$ cat config.mk
export PLATFORM = asap7
export DESIGN_NAME = mano_program_loader
export DESIGN_NICKNAME = d
export VERILOG_FILES = /design/src/rtl/mano_program_loader_pkg.sv /design/src/rtl/mano_prog_ram.sv /design/src/rtl/mano_program_loader.sv
export SDC_FILE = /design/constraint.sdc
export NUM_CORES = 1
export LEC_CHECK = 0
export BUFFER_PORTS_ARGS = -buffer_cell BUFx3_ASAP7_75t_R
export CORE_UTILIZATION = 50
export CORNER = BC
export CTS_BUF_LIST = BUFx8_ASAP7_75t_R
export DETAILED_ROUTE_END_ITERATION = 16
export PLACE_DENSITY = 0.69
export SYNTH_ARGS = -nofsm -noshare
export SYNTH_HDL_FRONTEND = slang
export SYNTH_HIERARCHICAL = 1
export SYNTH_MINIMUM_KEEP_SIZE = 0
export SYNTH_SLANG_ARGS = --single-unit
$ cat constraint.sdc
# times in ps, capacitances in fF
create_clock -name clk -period 630 [get_ports clk]
set_clock_uncertainty 10 [all_clocks]
set_input_delay 63 -clock clk [delete_from_list [all_inputs] [get_ports clk]]
set_output_delay 63 -clock clk [all_outputs]
set_load 1 [all_outputs]
$ cat src/rtl/mano_program_loader_pkg.sv
// mano_program_loader_pkg: shared state encoding, error codes and default frame marker
package mano_program_loader_pkg;

    typedef enum logic [2:0] {
        S_IDLE,
        S_LEN,
        S_DATA,
        S_CSUM,
        S_DONE,
        S_ERR
    } state_t;

    localparam logic [1:0] ERR_NONE = 2'b00;
    localparam logic [1:0] ERR_LEN  = 2'b01;
    localparam logic [1:0] ERR_CSUM = 2'b10;

    localparam logic [7:0] DEF_SYNC_BYTE = 8'hA5;

endpackage

$ cat src/rtl/mano_prog_ram.sv
// mano_prog_ram: DEPTH x 8 program store, one write port, one registered read-before-write port
module mano_prog_ram #(
    parameter int DEPTH = 16
) (
    input  logic                     clk,
    input  logic                     rst,
    input  logic                     we,
    input  logic [$clog2(DEPTH)-1:0] waddr,
    input  logic [7:0]               wdata,
    input  logic [$clog2(DEPTH)-1:0] raddr,
    output logic [7:0]               rdata
);

    logic [7:0] mem [DEPTH];
    logic [7:0] rdata_q;
    logic [7:0] rdata_d;

    // contents are never reset so a reset mid-load keeps what was already written
    always_ff @(posedge clk) begin
        if (we) mem[waddr] <= wdata;
    end

    // read samples the array before this edge's write lands, giving old data on a collision
    always_comb begin
        rdata_d = mem[raddr];
    end

    // registered read port
    always_ff @(posedge clk) begin
        rdata_q <= rst ? 8'h00 : rdata_d;
    end

    assign rdata = rdata_q;

endmodule

$ cat src/rtl/mano_program_loader.sv
// mano_program_loader: serial framed program loader with checksum into a CPU-readable RAM
module mano_program_loader
    import mano_program_loader_pkg::*;
#(
    parameter int         DEPTH     = 16,
    parameter logic [7:0] SYNC_BYTE = DEF_SYNC_BYTE
) (
    input  logic                     clk,
    input  logic                     rst,
    input  logic [7:0]               byte_in,
    input  logic                     byte_valid,
    output logic                     byte_ready,
    input  logic                     err_clr,
    input  logic [$clog2(DEPTH)-1:0] cpu_addr,
    output logic [7:0]               cpu_rdata,
    output logic                     loaded,
    output logic                     busy,
    output logic                     err,
    output logic [1:0]               err_code
);

    localparam int AW = $clog2(DEPTH);

    state_t        state_q, state_d;
    logic [AW-1:0] ptr_q, ptr_d;
    logic [8:0]    len_q, len_d;
    logic [7:0]    csum_q, csum_d;
    logic          loaded_q, loaded_d;
    logic [1:0]    err_code_q, err_code_d;
    logic          fire;
    logic          we;

    // frame parser: sync, length, data, checksum; errors park in ERR until cleared
    always_comb begin
        state_d    = state_q;
        ptr_d      = ptr_q;
        len_d      = len_q;
        csum_d     = csum_q;
        loaded_d   = loaded_q;
        err_code_d = err_code_q;
        we         = 1'b0;
        byte_ready = state_q != S_ERR;
        fire       = byte_valid && byte_ready;
        case (state_q)
            S_IDLE, S_DONE: begin
                if (fire && byte_in == SYNC_BYTE) begin
                    state_d  = S_LEN;
                    loaded_d = 1'b0;
                    csum_d   = 8'h00;
                end
            end
            S_LEN: begin
                if (fire) begin
                    if (byte_in == 8'h00 || 9'(byte_in) > 9'(DEPTH)) begin
                        state_d    = S_ERR;
                        err_code_d = ERR_LEN;
                    end else begin
                        state_d = S_DATA;
                        len_d   = 9'(byte_in);
                        ptr_d   = '0;
                    end
                end
            end
            S_DATA: begin
                if (fire) begin
                    we      = 1'b1;
                    ptr_d   = ptr_q + 1'b1;
                    csum_d  = csum_q + byte_in;
                    state_d = (9'(ptr_q) + 9'd1 == len_q) ? S_CSUM : S_DATA;
                end
            end
            S_CSUM: begin
                if (fire) begin
                    if (byte_in == csum_q) begin
                        state_d  = S_DONE;
                        loaded_d = 1'b1;
                    end else begin
                        state_d    = S_ERR;
                        err_code_d = ERR_CSUM;
                    end
                end
            end
            S_ERR: begin
                if (err_clr) begin
                    state_d    = S_IDLE;
                    err_code_d = ERR_NONE;
                end
            end
            default: state_d = S_IDLE;
        endcase
    end

    // state registers; reset abandons any frame in flight
    always_ff @(posedge clk) begin
        if (rst) begin
            state_q    <= S_IDLE;
            ptr_q      <= '0;
            len_q      <= '0;
            csum_q     <= '0;
            loaded_q   <= 1'b0;
            err_code_q <= ERR_NONE;
        end else begin
            state_q    <= state_d;
            ptr_q      <= ptr_d;
            len_q      <= len_d;
            csum_q     <= csum_d;
            loaded_q   <= loaded_d;
            err_code_q <= err_code_d;
        end
    end

    mano_prog_ram #(.DEPTH(DEPTH)) u_ram (
        .clk   (clk),
        .rst   (rst),
        .we    (we),
        .waddr (ptr_q),
        .wdata (byte_in),
        .raddr (cpu_addr),
        .rdata (cpu_rdata)
    );

    assign loaded   = loaded_q;
    assign busy     = state_q == S_LEN || state_q == S_DATA || state_q == S_CSUM;
    assign err      = state_q == S_ERR;
    assign err_code = err_code_q;

endmodule

$ cat asap7_excerpts/config.mk
# From asap7/config.mk (excerpt)
# The design's config.mk overrides what is set with ?=.
export DONT_USE_CELLS          = *x1p*_ASAP7* *xp*_ASAP7*
export DONT_USE_CELLS          += SDF* ICG*
export IO_PLACER_H             ?= M4
export IO_PLACER_V             ?= M5
export MIN_ROUTING_LAYER       ?= M2
export MIN_CLK_ROUTING_LAYER   ?= M4
export MAX_ROUTING_LAYER       ?= M7
$ cat asap7_excerpts/tech.lef
# From asap7/lef/asap7_tech_1x_201209.lef (excerpt)
LAYER M1
  TYPE ROUTING ;
  DIRECTION VERTICAL ;
  PITCH 0.036 ;
  WIDTH 0.018 ;
END M1
LAYER M2
  TYPE ROUTING ;
  DIRECTION HORIZONTAL ;
  WIDTH 0.018 ;
  PITCH 0.045 0.036 ;
END M2
LAYER M3
  TYPE ROUTING ;
  DIRECTION VERTICAL ;
  PITCH 0.036 ;
  WIDTH 0.018 ;
END M3
LAYER M4
  TYPE ROUTING ;
  DIRECTION HORIZONTAL ;
  PITCH 0.048 ;
  WIDTH 0.024 ;
END M4
LAYER M5
  TYPE ROUTING ;
  DIRECTION VERTICAL ;
  PITCH 0.048 ;
  WIDTH 0.024 ;
END M5
LAYER M6
  TYPE ROUTING ;
  DIRECTION HORIZONTAL ;
  PITCH 0.064 ;
  WIDTH 0.032 ;
END M6
LAYER M7
  TYPE ROUTING ;
  DIRECTION VERTICAL ;
  PITCH 0.064 ;
  WIDTH 0.032 ;
  TYPE ROUTING ;
  DIRECTION VERTICAL ;
END M7
# From asap7/lef/asap7sc7p5t_28_R_1x_220121a.lef (excerpt)
SITE asap7sc7p5t
  CLASS CORE ;
  SIZE 0.054 BY 0.270 ;
END asap7sc7p5t
$ cat asap7_excerpts/setRC.tcl
# From asap7/setRC.tcl (excerpt)
# Resistance in kohm and capacitance in fF, per um of wire. Final timing uses extracted values instead.
set_layer_rc -layer M2 -resistance 4.62311E-02 -capacitance 1.84542E-01
set_layer_rc -layer M3 -resistance 3.63251E-02 -capacitance 1.53955E-01
set_layer_rc -layer M4 -resistance 2.03083E-02 -capacitance 1.89434E-01
set_layer_rc -layer M5 -resistance 1.93005E-02 -capacitance 1.71593E-01
set_layer_rc -layer M6 -resistance 1.18619E-02 -capacitance 1.76146E-01
set_layer_rc -layer M7 -resistance 1.25311E-02 -capacitance 1.47030E-01
set_wire_rc -signal -resistance 3.23151E-02 -capacitance 1.73323E-01
set_wire_rc -clock -resistance 5.13971E-02 -capacitance 1.44549E-01
$ cat asap7_excerpts/cells.lib
/* Parts of the Liberty data used for synthesis and timing (excerpt, values as in the source).
   Cells: for some kinds of gate, the type with the most instances after synthesis of run 1. It also
   covers part of the worst setup path after layout of run 1. Some of that path's arcs have their
   delay table, in full. Units and nominal conditions, the same in each file, are given once. Other
   cells, attributes and tables are omitted. */
/* asap7/lib/NLDM/asap7sc7p5t_AO_RVT_FF_nldm_211120.lib.gz */
library (asap7sc7p5t_AO_RVT_FF_nldm_211120) {
  delay_model : table_lookup;
  capacitive_load_unit (1,ff);
  leakage_power_unit : "1pW";
  time_unit : "1ps";
  voltage_unit : "1V";
  input_threshold_pct_fall : 50;
  input_threshold_pct_rise : 50;
  nom_temperature : 0;
  nom_voltage : 0.77;
  output_threshold_pct_fall : 50;
  output_threshold_pct_rise : 50;
  slew_lower_threshold_pct_fall : 10;
  slew_lower_threshold_pct_rise : 10;
  slew_upper_threshold_pct_fall : 90;
  slew_upper_threshold_pct_rise : 90;
  operating_conditions (PVT_0P77V_0C) {
    process : 1;
    temperature : 0;
    voltage : 0.77;
  }
  cell (AO21x1_ASAP7_75t_R) {
    area : 0.08748;
    leakage_power () {
      value : 82.0151;
    }
    pin (Y) {
      direction : output;
      function : "(A1 * A2) + (B)";
    }
    pin (A1) {
      direction : input;
      capacitance : 0.620008;
    }
    pin (A2) {
      direction : input;
      capacitance : 0.634173;
    }
    pin (B) {
      direction : input;
      capacitance : 0.634463;
    }
  }
}
/* asap7/lib/NLDM/asap7sc7p5t_SIMPLE_RVT_FF_nldm_211120.lib.gz */
library (asap7sc7p5t_SIMPLE_RVT_FF_nldm_250407) {
  lu_table_template (delay_template_7x7) {
    variable_1 : input_net_transition;
    variable_2 : total_output_net_capacitance;
  }
  cell (AND3x1_ASAP7_75t_R) {
    area : 0.08748;
    pin (Y) {
      direction : output;
      function : "(A * B * C)";
      timing () {
        related_pin : "B";
        timing_sense : positive_unate;
        timing_type : combinational;
        cell_rise (delay_template_7x7) {
          index_1 ("5, 10, 20, 40, 80, 160, 320");
          index_2 ("0.72, 1.44, 2.88, 5.76, 11.52, 23.04, 46.08");
          values ( \
            "16.7725, 19.377, 23.8259, 31.8249, 47.072, 77.2787, 137.556", \
            "17.7186, 20.3156, 24.7689, 32.771, 48.0234, 78.2219, 138.515", \
            "19.5793, 22.1907, 26.653, 34.652, 49.9277, 80.1295, 140.418", \
            "22.2795, 24.9614, 29.5257, 37.6974, 53.023, 83.2383, 143.532", \
            "26.2325, 28.9676, 33.5729, 41.7565, 57.2065, 87.5833, 147.897", \
            "31.7725, 34.6854, 39.4779, 47.7063, 63.1082, 93.4879, 153.993", \
            "39.2848, 42.629, 47.7858, 56.3258, 71.9671, 102.407, 162.912" \
          );
        }
      }
    }
    pin (A) {
      direction : input;
      capacitance : 0.653322;
    }
    pin (B) {
      direction : input;
      capacitance : 0.612447;
    }
    pin (C) {
      direction : input;
      capacitance : 0.645417;
    }
  }
  cell (NAND2x1_ASAP7_75t_R) {
    area : 0.08748;
    cell_leakage_power : 73.0228;
    leakage_power () {
      value : 73.0228;
    }
    pin (Y) {
      direction : output;
      function : "(!A) + (!B)";
    }
    pin (A) {
      direction : input;
      capacitance : 1.07898;
    }
    pin (B) {
      direction : input;
      capacitance : 1.08055;
    }
  }
  cell (OR3x2_ASAP7_75t_R) {
    area : 0.10206;
    pin (Y) {
      direction : output;
      function : "(A) + (B) + (C)";
      timing () {
        related_pin : "A";
        timing_sense : positive_unate;
        timing_type : combinational;
        cell_fall (delay_template_7x7) {
          index_1 ("5, 10, 20, 40, 80, 160, 320");
          index_2 ("1.44, 2.88, 5.76, 11.52, 23.04, 46.08, 92.16");
          values ( \
            "22.7368, 25.6574, 30.3851, 38.3175, 52.4881, 79.5631, 133.181", \
            "23.9562, 26.8677, 31.597, 39.5291, 53.6926, 80.7688, 134.41", \
            "26.8068, 29.7121, 34.4338, 42.3575, 56.557, 83.638, 137.268", \
            "32.2855, 35.246, 39.9826, 47.9098, 62.1098, 89.1965, 142.821", \
            "40.2805, 43.2826, 48.1743, 56.2906, 70.7073, 97.8667, 151.453", \
            "52.152, 55.3652, 60.4281, 68.5809, 82.9737, 110.359, 164.051", \
            "70.3984, 73.9392, 79.4132, 87.9408, 102.48, 129.606, 183.379" \
          );
        }
      }
    }
    pin (A) {
      direction : input;
      capacitance : 0.654571;
    }
    pin (B) {
      direction : input;
      capacitance : 0.613134;
    }
    pin (C) {
      direction : input;
      capacitance : 0.643408;
    }
  }
}
/* asap7/lib/NLDM/asap7sc7p5t_SEQ_RVT_FF_nldm_220123.lib */
library (asap7sc7p5t_SEQ_RVT_FF_nldm_220123) {
  cell (DFFHQNx1_ASAP7_75t_R) {
    area : 0.2916;
    leakage_power () {
      value : 150.698;
    }
    pin (QN) {
      direction : output;
      function : "IQN";
    }
    pin (CLK) {
      direction : input;
      capacitance : 0.52201;
    }
    pin (D) {
      direction : input;
      capacitance : 0.62135;
    }
    ff (IQN,IQNN) {
      clocked_on : "CLK";
      next_state : "!D";
    }
  }
}
== Use of the excerpt's cells after synthesis of run 1 ==
Instances and area
  DFFHQNx1: number 162, area 47.239 µm²
  AO21x1: number 122, area 10.673 µm²
  NAND2x1: number 105, area 9.185 µm²
  AND3x1: number 16, area 1.400 µm²
  OR3x2: number 1, area 0.102 µm²
  other types (38): number 475, area 48.216 µm²
  all cells: number 881, area 116.815 µm²

== Slew, load and delay along the final worst setup path of run 1 ==
Extracted parasitics: loads include the wires, and delays are computed at the effective capacitance, not at the whole load.
Start of the path
  path kind: register to register
  launch clock arrival: 49.0 ps
Arc by arc
  DFFHQNx1: arc CLK -> QN, edges rise -> fall, input wire delay 0.0 ps, slew at the input 14.8 ps, output load 5.97 fF, cell delay 53.7 ps, output arrival 102.7 ps
  INVx1: arc A -> Y, edges fall -> rise, input wire delay 0.2 ps, slew at the input 40.2 ps, output load 2.81 fF, cell delay 21.1 ps, output arrival 124.0 ps
  AND3x1: arc B -> Y, edges rise -> rise, input wire delay 0.2 ps, slew at the input 26.4 ps, output load 4.04 fF, cell delay 30.6 ps, output arrival 154.7 ps
  NAND2x1: arc B -> Y, edges rise -> fall, input wire delay 0.6 ps, slew at the input 29.6 ps, output load 11.63 fF, cell delay 33.8 ps, output arrival 189.1 ps
  INVx1: arc A -> Y, edges fall -> rise, input wire delay 1.8 ps, slew at the input 59.9 ps, output load 18.11 fF, cell delay 69.0 ps, output arrival 260.0 ps
  INVx2: arc A -> Y, edges rise -> fall, input wire delay 2.2 ps, slew at the input 118.6 ps, output load 1.30 fF, cell delay 11.4 ps, output arrival 273.5 ps
  OR3x2: arc A -> Y, edges fall -> fall, input wire delay 0.1 ps, slew at the input 19.0 ps, output load 2.90 fF, cell delay 29.4 ps, output arrival 303.0 ps
  OR3x1: arc C -> Y, edges fall -> fall, input wire delay 0.2 ps, slew at the input 14.6 ps, output load 16.47 fF, cell delay 56.3 ps, output arrival 359.5 ps
  NAND2x1: arc B -> Y, edges fall -> rise, input wire delay 8.0 ps, slew at the input 95.7 ps, output load 0.80 fF, cell delay 20.3 ps, output arrival 387.8 ps
  OA21x2: arc B -> Y, edges rise -> rise, input wire delay 0.1 ps, slew at the input 22.2 ps, output load 0.74 fF, cell delay 18.0 ps, output arrival 405.8 ps
End of the path
  data arrival time: 405.9 ps
  data required time: 660.7 ps
  path slack: 254.8 ps

==> metrics.yaml, run 1 <==
totalWireLength_um: 2187
fin_crit_ps: 375.2
critical_path.top_delay_family: "simple AND/OR/NAND/NOR gates"
syn_area_um2: 116.8
end_kind: "flip-flop"
synthFlopType: "DFFHQNx1"
area_growth_pct: 3.470
ys_seq_elements: 162
die-area_um2: 298.7
viasPerCell: 7.556
grt.overflow.total: 0
cellLeakagePower_uw: 0.08215
critical_path.max_fanout: 19
drtPass1Iterations: 4
tritoncts: "built"
clkSinkCount: 162
mostFrequentLayoutCells: "DFFHQNx1, AO21x1, NAND2x1, OA21x2, AND2x2"
wl_m3_um: 1044
wl_m2_um: 963
synth_cell_types: 43
fin_nets: 880
hp-class: "primary input to flip-flop"
fin_area_um2: 120.9
design.core.area_um2: 230.2
drtIter0Drc: 152
crit_path_top_delay_cell: "INVx1"
cts_buffers: 17
synth_nets: 899
drtAntennaViolNets: 0
clk_pin_slew_worst_paths_ps: 15
ys_seq_area_share_pct: 40.44
total_power_uw: 921.4
placed_cells_incl_taps: 955
rows: 56
max-slew-margin-rel_pct: 35.66
status: "complete, no violations"
cts.path.max_buffers: 2
fmax_mhz: 2665
grt_use_total_pct: 8.892
io_buffers: 29
grt_setup_unrepaired: "no"
n_antenna_cell: 0
dr_wl_m4_um: 151
vias: 7458
power_density_nw_per_um2: 7623
placed_cell_area_um2: 115.2
setup_viol: 0
place.gp.congestion: 0.5411
grt_max_degree: 66
start_kind: "flip-flop"
async_flop_share_pct: 0
grt_pass1_vias: 6632
start_util_pct: 50.73
ios: 30
irDropWorstVdd_v: 0.002636
cts_resized: 0
hold_viol: 0
syn_inst: 881
post_cts.repair.setup_buffers: 0
fin_crit_sh_pct: 59.56
grt_pass1_wl_um: 3404
routedWlPerCell_um: 2.216
slowest_delay_ps: 69
fp.dieW_um: 17.28
layout-drive-gt1-share_pct: 32.69
slew_viol_final: 0
cp_data_required_time_ps: 661
maxCapViolations: 0
yosysWarnings: 33
critPathBufInv: 3
worstPathCellList: "INVx1, AND3x1, NAND2x1, INVx1, INVx2, OR3x2, OR3x1, NAND2x1, OA21x2"
postCtsHoldBufs: 0
clockRootBuffer: "BUFx8"
layout_commonest_cell: "DFFHQNx1"
path_class: "flip-flop to flip-flop"
synthesis.area_per_instance_um2: 0.1326
tns_ps: 0
hpwlAfterDp_um: 1364
dieHeight_um: 17.28
tightest_slew_ps: 205.9
drc_errors: 0
worst_ep_arrival_time_ps: 406
h-tree-depth: 4
insertion_delay_ps: 49
stdcell_count: 987
## cell usage after synthesis (all sizes together), types with 6 or more instances
library cell  number  area (um2)
AND4               6      0.6561
DFFHQN           162       47.24
INV               47       2.158
BUF               67       7.392
OA21              89       9.083
OA211             11       1.283
OR3               18       1.589
OR4                6      0.6124
XOR2              11       1.764
AND2              77       6.911
NOR2              64       5.599
NAND2            105       9.185
AO21             128       11.28
AO22              10       1.312
AO221             13       1.895
AND3              18       1.604
OAI22              9       1.312
AO222              8       1.400
## layout make-up
class / count / area (um2)
clock inverters: 14 / 2.493
clock buffers: 18 / 3.149
multi-input cells: 605 / 60.03
fillers: 1226 / 109.4
flip-flops and latches: 162 / 47.24
inverters: 47 / 2.158
repair buffers: 29 / 2.537
well taps: 112 / 3.266
## flip-flops by register name (all words and copies together) (netlist names)
| name | count |
|---|---|
| u_ram/mem | 128 |
| csum_q | 8 |
| len_q | 8 |
| u_ram/rdata | 8 |
| ptr_q | 4 |
| state_q | 3 |
| err_code | 2 |
| loaded | 1 |
## worst paths after layout
path	depth (start not counted)	to	start	slack, ps
setup / recovery	9	u_ram/mem[12][3]$_DFFE_PP_	state_q[1]$_SDFFE_PP0P_	255
hold / removal	2	ptr_q[3]$_SDFFE_PP0P_	rst	25
setup reg to reg	9	u_ram/mem[12][3]$_DFFE_PP_	state_q[1]$_SDFFE_PP0P_	255
hold reg to reg	1	len_q[6]$_SDFFE_PP0P_	len_q[6]$_SDFFE_PP0P_	28
## cell families (layout without fill, tap and decap cells)
| family | count (synthesis) | count (layout) | synth area share [%] |
|---|---|---|---|
| adders and majority gates | 7 | 7 | 0.9111 |
| and+or+nand+nor | 304 | 304 | 23.50 |
| DFF | 162 | 162 | 40.44 |
| xor gates and xnor gates | 15 | 15 | 2.072 |
| buffers and inverters | 114 | 108 | 8.175 |
| AOI/OAI and AO/OA | 279 | 279 | 24.90 |
## power breakdown
part / leakage (uW) / switching, uW / total [uW] / internal, uW
Combinational: 0.0568 / 77.6 / 160 / 82.3
Sequential: 0.0215 / 20.4 / 446 / 426
Clock: 0.00390 / 168 / 315 / 147
Total: 0.0821 / 266 / 921 / 655
## per-stage QoR
stage / util (%) / setup slack, ps / hold WS, ps
2_1_floorplan: - / 351.6 / 25.06
3_3_place_gp: 50.04 / 266.3 / 28.22
3_5_place_dp: 50.04 / 259.9 / 28.27
4_1_cts: 52.49 / 262.2 / 23.52
5_1_grt: 52.49 / 241.0 / 23.16
6_report: 52.49 / 254.8 / 24.80
## metal layers
metal  vias to the layer above  part of all wire [%]  track usage [%]
M1                        2946                     -                -
M2                        4176                    44            21.79
M3                         310                    48            17.40
M4                          26                   6.9            2.618
M5                           0                   1.3            1.590
M6                           0                     0                0
M7                           -                     0                0
Note: power is estimated with default switching activity, not from simulation.
==> inputs of run 2 (changes only) <==
- clock period: 630 -> 350 ps (I/O delays scaled with it)
==> metrics.yaml, run 2 (synthesis results as in run 1) <==
status: "complete, no violations"
grt_use_total_pct: 8.880
p_sw_uw: 469.8
h-tree-depth: 4
tightest_slew_ps: 167.6
largest_register_ff_count: 128
grt_pass1_wl_um: 3413
drtAntennaViolNets: 0
hold_viol: 0
p_comb_share_pct: 17.7
grt_max_degree: 65
layout-drive-gt1-share_pct: 33.07
hpwlAfterDp_um: 1344
routedWlPerCell_um: 2.165
hold_depth: 3
viasPerCell: 7.495
design.core.area_um2: 230.2
hold_path.startpoint: "byte_valid"
grt.overflow.total: 0
fin_crit_sh_pct: 85.78
drtPass1Iterations: 4
cellLeakagePower_uw: 0.08238
critical_path.max_fanout: 16
fin_crit_ps: 300.2
start_kind: "flip-flop"
regMostFlops: "u_ram/mem"
mostFrequentLayoutCells: "DFFHQNx1, AO21x1, NAND2x1, OA21x2, AND2x2"
insertion_delay_ps: 49
setup_viol: 0
drtIter0Drc: 142
layout_commonest_cell: "DFFHQNx1"
path_class: "flip-flop to flip-flop"
power_frac_seq_pct: 48.8
regToRegSetupSlack_ps: 50
grt_setup_unrepaired: "no"
vias: 7435
grt_pass1_vias: 6741
place.gp.congestion: 0.5360
sw_frac_of_total_pct: 28.55
reg2reg_depth: 9
io_buffers: 29
cts_buffers: 17
maxCapViolations: 0
area_growth_pct: 3.158
rows: 56
n_antenna_cell: 0
utilization_pct: 52.34
r2r_end: "u_ram/mem[9][0]$_DFFE_PP_"
worst_ep_arrival_time_ps: 330
cp_data_required_time_ps: 379
cts_resized: 0
ios: 30
start_util_pct: 50.73
fmax_mhz: 3331
tritoncts: "built"
totalWireLength_um: 2148
timing.final.ws_setup_ps: 49.78
stdcell_count: 992
fin_nets: 885
clockRootBuffer: "BUFx8"
clkPwrFrac_pct: 33.5
clkSinkCount: 162
placed_cells_incl_taps: 959
wl_m2_um: 967
hp-class: "primary input to flip-flop"
die-area_um2: 298.7
p_int_uw: 1175
pre_cts_slack_ps: 51.28
dieHeight_um: 17.28
clk_pin_slew_worst_paths_ps: 15
irDropWorstVdd_v: 0.003912
tns_ps: 0
dr_wl_m4_um: 135
r2r_start: "state_q[1]$_SDFFE_PP0P_"
end_kind: "flip-flop"
max-slew-margin-rel_pct: 47.62
wl_m3_um: 1010
slew_viol_final: 0
cts.path.max_buffers: 2
hold_end: "ptr_q[2]$_SDFFE_PP0P_"
power_density_nw_per_um2: 13650
fp.dieW_um: 17.28
drc_errors: 0
-- run 2: cell types whose count changed in the layout (fill, tap and decap cells not counted), sizes merged --
cell / delta
INV: +3
CKINVDC: -3
BUF: +5
-- run 2: per-stage QoR --
| step | hold WS, ps | area, um2 | total power (uW) |
|---|---|---|---|
| after floorplan | 25.06 | 116.8 | 1082 |
| after global placement | 27.99 | 115.6 | 1117 |
| after detailed placement | 28.03 | 115.6 | 1118 |
| after CTS | 5.255 | 120.5 | 1651 |
| after global routing | 5.705 | 120.5 | 1684 |
| final | 6.894 | 120.5 | 1645 |
-- run 2: power groups by stage --
stage / clock network, uW / logic, uW / registers, uW
6_report: 551 / 291 / 803
5_1_grt: 574 / 303 / 806
4_1_cts: 557 / 291 / 804
3_5_place_dp: 0 / 289 / 828
3_3_place_gp: 0 / 289 / 829
2_1_floorplan: 0 / 266 / 817
-- run 2: critical path, cell delays in order, from the launching register on --
cell      delay (ps)
DFFHQNx1          54
INVx1             21
AND3x1            32
NAND2x1           11
INVx1             18
BUFx3             28
AND3x2            32
NAND2x1           39
NAND2x1           20
OA21x2            18
-- run 2: timing repair --
action,4_1_cts,5_1_grt
setup buffers,0,0
hold buffers,1,0
hold endpoints to repair,6,0
-- run 2: worst max-delay path by stage --
stage	slack [ps]	startpoint	endpoint	cells past startpoint
4_1_cts	53	state_q[1]$_SDFFE_PP0P_	u_ram/mem[9][4]$_DFFE_PP_	9
3_3_place_gp	56	state_q[1]$_SDFFE_PP0P_	u_ram/mem[9][6]$_DFFE_PP_	9
3_5_place_dp	51	state_q[1]$_SDFFE_PP0P_	u_ram/mem[9][4]$_DFFE_PP_	9
2_1_floorplan	72	state_q[1]$_SDFFE_PP0P_	u_ram/mem[0][5]$_DFFE_PP_	13
5_1_grt	41	state_q[1]$_SDFFE_PP0P_	u_ram/mem[9][0]$_DFFE_PP_	9
6_report	50	state_q[1]$_SDFFE_PP0P_	u_ram/mem[9][0]$_DFFE_PP_	9
-- run 2: area by class of cell --
type	count	area [um2]
clock inverters	14	1.706
multi-input cells	605	60.03
inverters	47	2.158
fillers	1247	109.7
well taps	112	3.266
clock buffers	18	3.149
flip-flops and latches	162	47.24
repair buffers	34	2.960
-- run 2: per-layer routing --
| layer | vias up | share of wire [%] | track usage (%) |
|---|---|---|---|
| M7 | - | 0 | 0 |
| M6 | 0 | 0 | 0 |
| M5 | 0 | 1.6 | 1.940 |
| M4 | 39 | 6.3 | 2.005 |
| M3 | 307 | 47 | 17.27 |
| M2 | 4133 | 45 | 22.13 |
| M1 | 2956 | - | - |
